==> src/rtl/aes_pkg.sv <==
// Shared definitions for the AES round-control logic: FSM state type and
// the key-length to round-count mapping.
package aes_pkg;

    typedef enum logic [2:0] {
        IDLE    = 3'd0,
        LOAD    = 3'd1,
        INIT    = 3'd2,
        ROUND   = 3'd3,
        FINAL   = 3'd4,
        CAPTURE = 3'd5,
        DONE    = 3'd6
    } aes_ctrl_state_t;

    // Round counter / key index width; 14 rounds is the largest case.
    localparam int CNT_W = 4;

    // Number of AES rounds for a given key length in bits.
    function automatic logic [CNT_W-1:0] nr_of(input int k);
        case (k)
            192:     nr_of = 4'd12;
            256:     nr_of = 4'd14;
            default: nr_of = 4'd10;
        endcase
    endfunction

endpackage

==> src/rtl/sync_2ff.sv <==
// Two-flop level synchronizer for slow control signals crossing from the
// SPI domain into the local clock domain.
module sync_2ff #(
    parameter int DATA_W = 1
) (
    input  logic              clk,
    input  logic              reset_n,
    input  logic [DATA_W-1:0] d,
    output logic [DATA_W-1:0] q
);

    logic [DATA_W-1:0] meta_p0;
    logic [DATA_W-1:0] sync_p1;

    // First flop may go metastable; only the second flop output is consumed.
    always_ff @(posedge clk) begin
        if (!reset_n) begin
            meta_p0 <= '0;
            sync_p1 <= '0;
        end else begin
            meta_p0 <= d;
            sync_p1 <= meta_p0;
        end
    end

    assign q = sync_p1;

endmodule

==> src/rtl/aes_ctrl.sv <==
// AES round sequencer: waits for the SPI load strobe to fall, then steps the
// round engine through initial key addition, Nr rounds and result capture.
module aes_ctrl
    import aes_pkg::*;
#(
    parameter int K = 128
) (
    input  logic             clk,
    input  logic             reset_n,
    input  logic             load,
    input  logic             dir,
    output logic             init_state,
    output logic             round_en,
    output logic             last_round,
    output logic [CNT_W-1:0] key_idx,
    output logic             dir_q,
    output logic             result_we,
    output logic             done
);

    localparam logic [CNT_W-1:0] NR    = nr_of(K);
    localparam logic [CNT_W-1:0] NR_M1 = NR - 4'd1;

    aes_ctrl_state_t  state;
    aes_ctrl_state_t  state_d;
    logic [CNT_W-1:0] cnt;
    logic [CNT_W-1:0] cnt_d;
    logic             dir_d;
    logic             load_s;

    sync_2ff #(
        .DATA_W (1)
    ) u_load_sync (
        .clk     (clk),
        .reset_n (reset_n),
        .d       (load),
        .q       (load_s)
    );

    // State, round counter and latched direction registers.
    always_ff @(posedge clk) begin
        if (!reset_n) begin
            state <= IDLE;
            cnt   <= '0;
            dir_q <= 1'b0;
        end else begin
            state <= state_d;
            cnt   <= cnt_d;
            dir_q <= dir_d;
        end
    end

    // Next-state, counter update and per-state strobes; a new load during
    // any active phase abandons the operation without writing a result.
    always_comb begin
        state_d    = state;
        cnt_d      = cnt;
        dir_d      = dir_q;
        init_state = 1'b0;
        round_en   = 1'b0;
        last_round = 1'b0;
        result_we  = 1'b0;
        done       = 1'b0;
        case (state)
            IDLE: begin
                if (load_s) state_d = LOAD;
            end
            LOAD: begin
                dir_d = dir;
                cnt_d = '0;
                if (!load_s) state_d = INIT;
            end
            INIT: begin
                init_state = 1'b1;
                cnt_d      = 4'd1;
                state_d    = load_s ? LOAD : ROUND;
            end
            ROUND: begin
                round_en = 1'b1;
                if (cnt != NR) cnt_d = cnt + 4'd1;
                if (load_s)
                    state_d = LOAD;
                else if (cnt == NR_M1)
                    state_d = FINAL;
            end
            FINAL: begin
                round_en   = 1'b1;
                last_round = 1'b1;
                state_d    = load_s ? LOAD : CAPTURE;
            end
            CAPTURE: begin
                result_we = !load_s;
                state_d   = load_s ? LOAD : DONE;
            end
            DONE: begin
                done = !load_s;
                if (load_s) state_d = LOAD;
            end
            default: begin
                state_d = IDLE;
            end
        endcase
    end

    // Decryption walks the key schedule backwards.
    assign key_idx = dir_q ? (NR - cnt) : cnt;

endmodule

==> config.mk <==
export PLATFORM = asap7
export DESIGN_NAME = aes_ctrl
export DESIGN_NICKNAME = d
export VERILOG_FILES = /design/src/rtl/aes_pkg.sv /design/src/rtl/sync_2ff.sv /design/src/rtl/aes_ctrl.sv
export SDC_FILE = /design/constraint.sdc
export NUM_CORES = 1
export LEC_CHECK = 0
export ABC_AREA = 1
export BUFFER_PORTS_ARGS = -buffer_cell BUFx4_ASAP7_75t_R
export CORE_AREA = 1 1 5.6 5.8
export CORNER = BC
export CTS_BUF_LIST = BUFx4_ASAP7_75t_R BUFx8_ASAP7_75t_R
export DETAILED_ROUTE_END_ITERATION = 8
export DIE_AREA = 0 0 6.6 6.8
export PLACE_DENSITY = 0.95
export SLEW_MARGIN = 0
export SYNTH_ARGS = -nofsm -noshare
export SYNTH_HDL_FRONTEND = slang
export SYNTH_SLANG_ARGS = --single-unit
==> constraint.sdc <==
# times in ps, capacitances in fF
create_clock -name clk -period 220 [get_ports clk]
set_input_delay 33 -clock clk [delete_from_list [all_inputs] [get_ports clk]]
set_output_delay 33 -clock clk [all_outputs]
set_load 1 [all_outputs]
**Word-level counts from Yosys, hierarchy flattened**

Index checks and enable logic that the tools add are counted.

- Flip-flop bits (word level): 10
- Input port bits: 4
- Output and inout bits: 10
- Logic and storage cells: 42

- Add/subtract/negate cells: 2
- Equal/unequal tests: 12
- Multiplexer cells: 16
- Reduce and logical (&&, ||, !) cells: 7

Operators with widths:

| cell | count |
|---|---|
| $mux W3 | 6 |
| $pmux W3 S6 | 1 |
| $pmux W4 S3 | 1 |
| $eq A3 B3 Y1 const B | 3 |
| $mux W4 | 2 |
| $eq A3 B2 Y1 const B | 2 |
| $mux W1 | 5 |
| $add A4 B1 Y4 const B | 1 |
| $eq A4 B4 Y1 const B | 1 |
| $ne A2 B2 Y1 const B | 2 |
| $ne A4 B4 Y1 const B | 1 |
| $reduce_or A2 Y1 | 2 |
| $sub A4 B4 Y4 const A | 1 |
| $eq A3 B1 Y1 const B | 1 |
| $logic_not A3 Y1 | 1 |
| $ne A3 B2 Y1 const B | 1 |
| $reduce_and A3 Y1 | 1 |
| $reduce_bool A3 Y1 | 1 |
| $mux W2 | 1 |
| $ne A2 B1 Y1 const B | 1 |
| $reduce_and A2 Y1 | 1 |
| $logic_not A1 Y1 | 1 |

**Logic depth before layout (Yosys ltp)**

Gate-level depths: netlist of the first run.

- Word-level depth: 4
- Mapped depth: 8
- Mapped depth without buffers: 7

**Modules after synthesis**

From an unflattened synthesis of the first run, not the netlist that was laid out.

- Cells, all modules: 101
- Area, all modules: 12.276 um^2

Modules (own cells, without submodules):

| module | instances | cells an instance | area an instance (um^2) | seq. area each (um^2) |
|---|---|---|---|---|
| aes_ctrl | 1 | 95 | 11.300 | 2.333 |
| sync_2ff | 1 | 6 | 0.977 | 0.583 |

**Worst setup path before layout of the first run**

No wires, ideal clock.

- Kind: register to output
- From: register cnt[1]
- To: output key_idx[2]
- Arrival time: 120.5 ps
- Required time: 187.0 ps
- Slack: 66.5 ps
- Stages on the path, launching flop included: 5
- Buffers on the path: 0
- Cell sequence: DFFHQNx1 INVx1 AND3x1 NOR2x1 AO21x1

- Cells in the longest elaborated chain, start to end: 2

Ends and longest elaborated chain:

| element | line | source |
|---|---|---|
| from (decl) | aes_ctrl.sv:26 | `logic [CNT_W-1:0] cnt;` |
| from (signal assigned) | aes_ctrl.sv:48 | `cnt <= cnt_d;` |
| $sub A4 B4 Y4 | aes_ctrl.sv:106 | `assign key_idx = dir_q ? (NR - cnt) : cnt;` |
| $mux W4 | aes_ctrl.sv:106 |  |
| to (decl) | aes_ctrl.sv:15 | `output logic [CNT_W-1:0] key_idx,` |

No other way between the ends.

**Worst setup path in the final report of the first run**

- From: register cnt[0]
- To: output key_idx[2]

Same word-level chain as after synthesis.

==> results of run 1 <==
power breakdown:
part           leakage, nW  switching, mW  total [mW]  internal, mW
logic                 7.72         0.0266      0.0493        0.0226
clock network        0.381         0.0248      0.0775        0.0527
registers             1.64        0.00637      0.0797        0.0733
total                 9.73         0.0578       0.207         0.149
path summary, 6_finish.rpt:
path	from	to	slack [ps]	depth (start not counted)
hold reg to reg	u_load_sync.meta_p0	u_load_sync.q	32	1
setup reg to reg	state[1]	cnt[0]	51	5
hold / removal	load	u_load_sync.meta_p0	16	2
setup / recovery	cnt[0]	key_idx[2]	6	5
layout by cell type (no fill, tap or decap), types with 7 or more instances in the layout:
cell and n:
BUFx4 16, NOR2x1 13, NAND2x1 13, INVx1 11, DFFHQNx1 10, AOI21x1 8
AO21x1 7
logic make-up after synthesis:
logic type,after synthesis
buffers and inverters,22
DFF,10
and+or+nand+nor,47
xor gates and xnor gates,3
AOI/OAI and AO/OA,22
layer usage:
layer | global-route usage [%] | part of all wire [%]
M7 | 0 | 0
M6 | 0 | 0
M5 | 2.21 | 5.3
M4 | 2.19 | 5.9
M3 | 13.0 | 55
M2 | 10.8 | 34
synthesized netlist by cell type:
cell and n:
AND2x2 2, AND2x4 1, AND3x1 4, AO21x1 7, AOI21x1 8, BUFx12f 1
BUFx2 1, BUFx3 1, BUFx6f 2, DFFHQNx1 10, INVx1 12, INVx2 1
INVx3 1, INVx4 1, INVx5 1, INVx8 1, NAND2x1 13, NAND2x2 4
NAND3x1 4, NOR2x1 13, NOR2x2 4, NOR3x1 1, OA211x2 1, OA21x2 2
OAI21x1 4, OR2x2 1, XNOR2x2 1, XOR2x2 2
worst max-delay path, stage by stage (launching register included):
cell and delay (ps):
DFFHQNx1 47, INVx2 16, AND3x1 30, NOR2x1 15, AO21x1 18, BUFx4 18
per-stage QoR:
stage | utilization [%] | total power [mW] | hold WS (ps) | cells
after floorplan | - | 0.124 | 32.1 | 104
after global placement | 68.1 | 0.131 | 33.2 | 147
after detailed placement | 68.1 | 0.131 | 33.7 | 147
after CTS | 70.4 | 0.207 | 15.7 | 151
after global routing | 70.5 | 0.211 | 15.7 | 151
final | 70.5 | 0.207 | 15.9 | 151
layout make-up:
class,count,area (sq um),share of cell area (%)
Clock buffer,4,0.481,3.28
Inverter,17,1.01,6.85
Multi-Input combinational cell,72,7.81,53.2
Sequential cell,10,2.92,19.9
Tap cell,34,0.991,6.75
Timing Repair Buffer,14,1.47,10.0
state kept, by name (all words and copies together), names as in the netlist:
register and cells:
cnt 4, dir_q 1, u_load_sync.q 1, state 3, u_load_sync.meta_p0 1
==> flow_summary.yaml, run 1 <==
sta:
  hold_viol: 0
  setup_slack_ps: 6.49
  setup_viol: 0
  maxSlewHeadroom_pct: 75.1
  fin_crit_ps: 214
  rsz0062_at_grt: "false"
  maxSlewViolCount: 0
  worstMarginPinSlew_ps: 79.6
  period_share_pct: 97.1
  skew_ps: 1.41
  max_freq_mhz: 4680
  tns_ps: 0
drt:
  dr.pass1.iters: 2
  drtIter0Drc: 2
  m4_length_um: 11
  postRouteWirelength_um: 187
  avgRoutedWirePerCell_um: 1.24
  vias: 818
  drc: 0
  route.m3.wl_um: 102
  vias_per_cell: 5.42
  postRouteAntennaNets: 0
  wl_m2_um: 63
placed_design:
  hpwlAfterDp_um: 164
  pre_cts_slack_ps: 42.6
  gp_congestion: 0.483
  portBuffers: 13
  dpl-instance-area_sq_um: 14.2
synthesis:
  synthXorXnorAreaFrac_pct: 3.87
  synth_warnings: 1
  synthAdderAreaFrac_pct: 0
  ys_seq_elements: 10
  synth_nets: 108
  syn_area_sq_um: 12.4
  synth_top_area_cell: "DFFHQNx1"
  avgSynthCellArea_sq_um: 0.120
  ys_seq_area_share_pct: 23.4
  synth_comb_area_leader: "simple AND/OR/NAND/NOR gates"
  synthDistinctLibCells: 28
  synth-compound-area-share_pct: 18.8
  yosysTopAreaCellShare_pct: 23.4
  synthCells: 104
  synth-simple-area-share_pct: 40.2
  synth.area.top_cells: "DFFHQNx1 (23%), NAND2x1 (9.1%), NOR2x1 (9.1%)"
cts:
  h-tree-depth: 1
  insertion_delay_ps: 36
  clkTransAtPathRegs_ps: 12
  holdBufCountCts: 0
  clockBufferDepth: 2
  cts_made_buffers: 3
  root_buffer: "BUFx4"
  cts_resized: 0
  cts_tree: "done"
  cts_setup_buffers: 0
  cts_sinks: 10
worst_setup_path:
  arrival_ps: 181
  start_kind: "flip-flop"
  worst-setup-path-type: "reg -> out"
  cp_data_required_time_ps: 187
  crit_path_end_kind: "output pin"
  crit_path_max_fanout: 4
worst_hold_path:
  hold_class: "in -> reg"
pwr:
  p_per_area_mw_per_mm2: 14100
  p_leak_nw: 9.73
  vdd_drop_max_mv: 4.28
die:
  fp.dieH_um: 6.80
  rows: 17
  ios: 14
  dieArea_sq_um: 44.9
  die_x_um: 6.60
  core_area_sq_um: 20.8
  initial_core_util_pct: 59.7
finish:
  drive_above_1_share_pct: 35.9
  insertedDiodeCount: 0
  fin_area_sq_um: 14.7
  fillers: 117
  syn2layout_area_growth_pct: 18.1
  final_net_count: 122
grt:
  track_usage_pct: 5.83
  grt_start_max_net_pins: 9
  grt_pass1_vias: 800
  gr-total-overflow: 0
  grt_pass1_wl_um: 323
flow_run:
  maxCapViolCount: 0
status:
  status: "completed"
Note: power is estimated with default switching activity, not from simulation.
==> run 2: changes to the inputs <==
- ABC_AREA: 1 -> not set
- CORE_AREA: 1 1 5.6 5.8 -> 1 1 5.4 5.6
- DIE_AREA: 0 0 6.6 6.8 -> 0 0 6.4 6.6
- PLACE_DENSITY: 0.95 -> 0.85
==> flow_summary.yaml, run 2 <==
status:
  status: "completed"
die:
  fp.dieH_um: 6.60
  ios: 14
  die_x_um: 6.40
  rows: 16
  core_area_sq_um: 18.9
  dieArea_sq_um: 42.2
  initial_core_util_pct: 48.8
cts:
  h-tree-depth: 1
  cts_setup_buffers: 0
  cts_resized: 0
  clockBufferDepth: 2
  holdBufCountCts: 0
  cts_tree: "done"
  cts_made_buffers: 3
  clkTransAtPathRegs_ps: 11
  cts_sinks: 10
  root_buffer: "BUFx4"
  insertion_delay_ps: 35
placed_design:
  portBuffers: 13
  hpwlAfterDp_um: 116
  gp_congestion: 0.513
  dp.cells: 115
finish:
  mostFrequentLayoutCell: "BUFx4"
  final_net_count: 92
  top_register: "cnt"
  largestRegisters: "cnt (4), state (3)"
  syn2layout_area_growth_pct: 25.2
  largest_reg_flops: 4
  final_cell_mix: "BUFx4 (16), DFFHQNx1 (10), INVx1 (7)"
  layoutNonFillerInstCount: 119
  insertedDiodeCount: 0
  drive_above_1_share_pct: 42.5
synthesis:
  synth.area.top_cells: "DFFHQNx1 (32%), AND4x1 (6.6%), OA211x2 (6.3%)"
  ys_seq_elements: 10
  synthCells: 75
  synth_warnings: 1
  avgSynthCellArea_sq_um: 0.123
  post-synth-top-count-cell: "DFFHQNx1"
  synth_nets: 79
  synth_flop_cell: "DFFHQNx1"
  synth_top_area_cell: "DFFHQNx1"
  yosysTopAreaCellShare_pct: 31.6
  ys_seq_area_share_pct: 31.6
  synthArstFlopShare_pct: 0
  synthDistinctLibCells: 26
  synthTopCellsByCount: "DFFHQNx1 (10), INVx1 (7), AND3x1 (6), AND4x1 (6)"
  syn_area_sq_um: 9.22
worst_setup_path:
  worst-setup-path-type: "reg -> out"
  arrival_ps: 180
  crit_path_max_fanout: 7
  reg2reg_slack_ps: 63
  cp_data_required_time_ps: 187
  crit_path_end_kind: "output pin"
  start_kind: "flip-flop"
drt:
  postRouteWirelength_um: 157
  avgRoutedWirePerCell_um: 1.32
  drc: 0
  vias: 717
  drtIter0Drc: 28
  dr.pass1.iters: 2
  vias_per_cell: 6.03
  postRouteAntennaNets: 0
grt:
  grt_pass1_wl_um: 269
  grt_pass1_vias: 659
  track_usage_pct: 4.89
  grt_start_max_net_pins: 11
  grt_use_m3_pct: 9.49
  grt_use_m4_pct: 2.65
  top_usage_layer: "M2"
  grt_use_m2_pct: 9.86
  gr-total-overflow: 0
sta:
  period_share_pct: 96.7
  hold_viol: 0
  maxSlewHeadroom_pct: 82.6
  fin_crit_ps: 213
  max_freq_mhz: 4700
  rsz0062_at_grt: "false"
  worstMarginPinSlew_ps: 55.6
  tns_ps: 0
  maxSlewViolCount: 0
  setup_viol: 0
  skew_ps: 1.19
flow_run:
  maxCapViolCount: 0
pwr:
  vdd_drop_max_mv: 4.69
  p_leak_nw: 7.64
  p_per_area_mw_per_mm2: 15100
worst_hold_path:
  hold_class: "in -> reg"
-- run 2: critical path: stages (launching register included) --
cell	delay (ps)
DFFHQNx1	55
OR2x6	27
AND3x1	19
XNOR2x2	25
BUFx4	18
-- run 2: worst paths after layout --
| check | start | end | depth (start not counted) |
|---|---|---|---|
| max | cnt[1] | key_idx[3] | 4 |
| min | load | u_load_sync.meta_p0 | 2 |
| max reg2reg | state[1] | cnt[3] | 4 |
| min reg2reg | u_load_sync.meta_p0 | u_load_sync.q | 1 |
-- run 2: cell families (layout without fill, tap and decap cells) --
| kind of cell | after synthesis | in the layout | synth area share, % |
|---|---|---|---|
| and+or+nand+nor | 34 | 34 | 35.6 |
| DFF | 10 | 10 | 31.6 |
| adders and majority gates | 1 | 1 | 1.42 |
| buffers and inverters | 14 | 26 | 9.49 |
| AOI/OAI and AO/OA | 13 | 13 | 16.6 |
| xor gates and xnor gates | 3 | 3 | 5.22 |
-- run 2: layer usage --
metal / wire (um) / part of all wire [%] / vias up
M1: - / - / 285
M2: 62 / 39 / 380
M3: 70 / 45 / 47
M4: 20 / 13 / 5
M5: 3 / 1.9 / 0
M6: 0 / 0 / 0
M7: 0 / 0 / -
-- run 2: final cells by class --
class | count | area, sq um
multi-input cells | 51 | 5.42
clock buffers | 4 | 0.481
repair buffers | 14 | 1.41
fillers | 104 | 7.36
well taps | 32 | 0.933
flip-flops and latches | 10 | 2.92
inverters | 8 | 0.365
-- run 2: through the flow --
stage	hold slack, ps	total power [mW]	utilization (%)	setup WS [ps]	cell area (sq um)
3_3_place_gp	32.9	0.0987	58.5	47.9	11.1
4_1_cts	15.5	0.175	61.0	7.49	11.5
6_report	15.5	0.174	61.0	7.35	11.5
5_1_grt	14.6	0.178	61.0	4.33	11.5
2_1_floorplan	32.6	0.0924	-	70.4	9.21
3_5_place_dp	33.6	0.0988	58.5	46.4	11.1
-- run 2: report_power, final --
group,switching [mW],internal (mW),leakage (nW)
registers,0.00353,0.0716,1.64
clock network,0.0244,0.0527,0.381
logic,0.00898,0.0126,5.62
total,0.0369,0.137,7.64
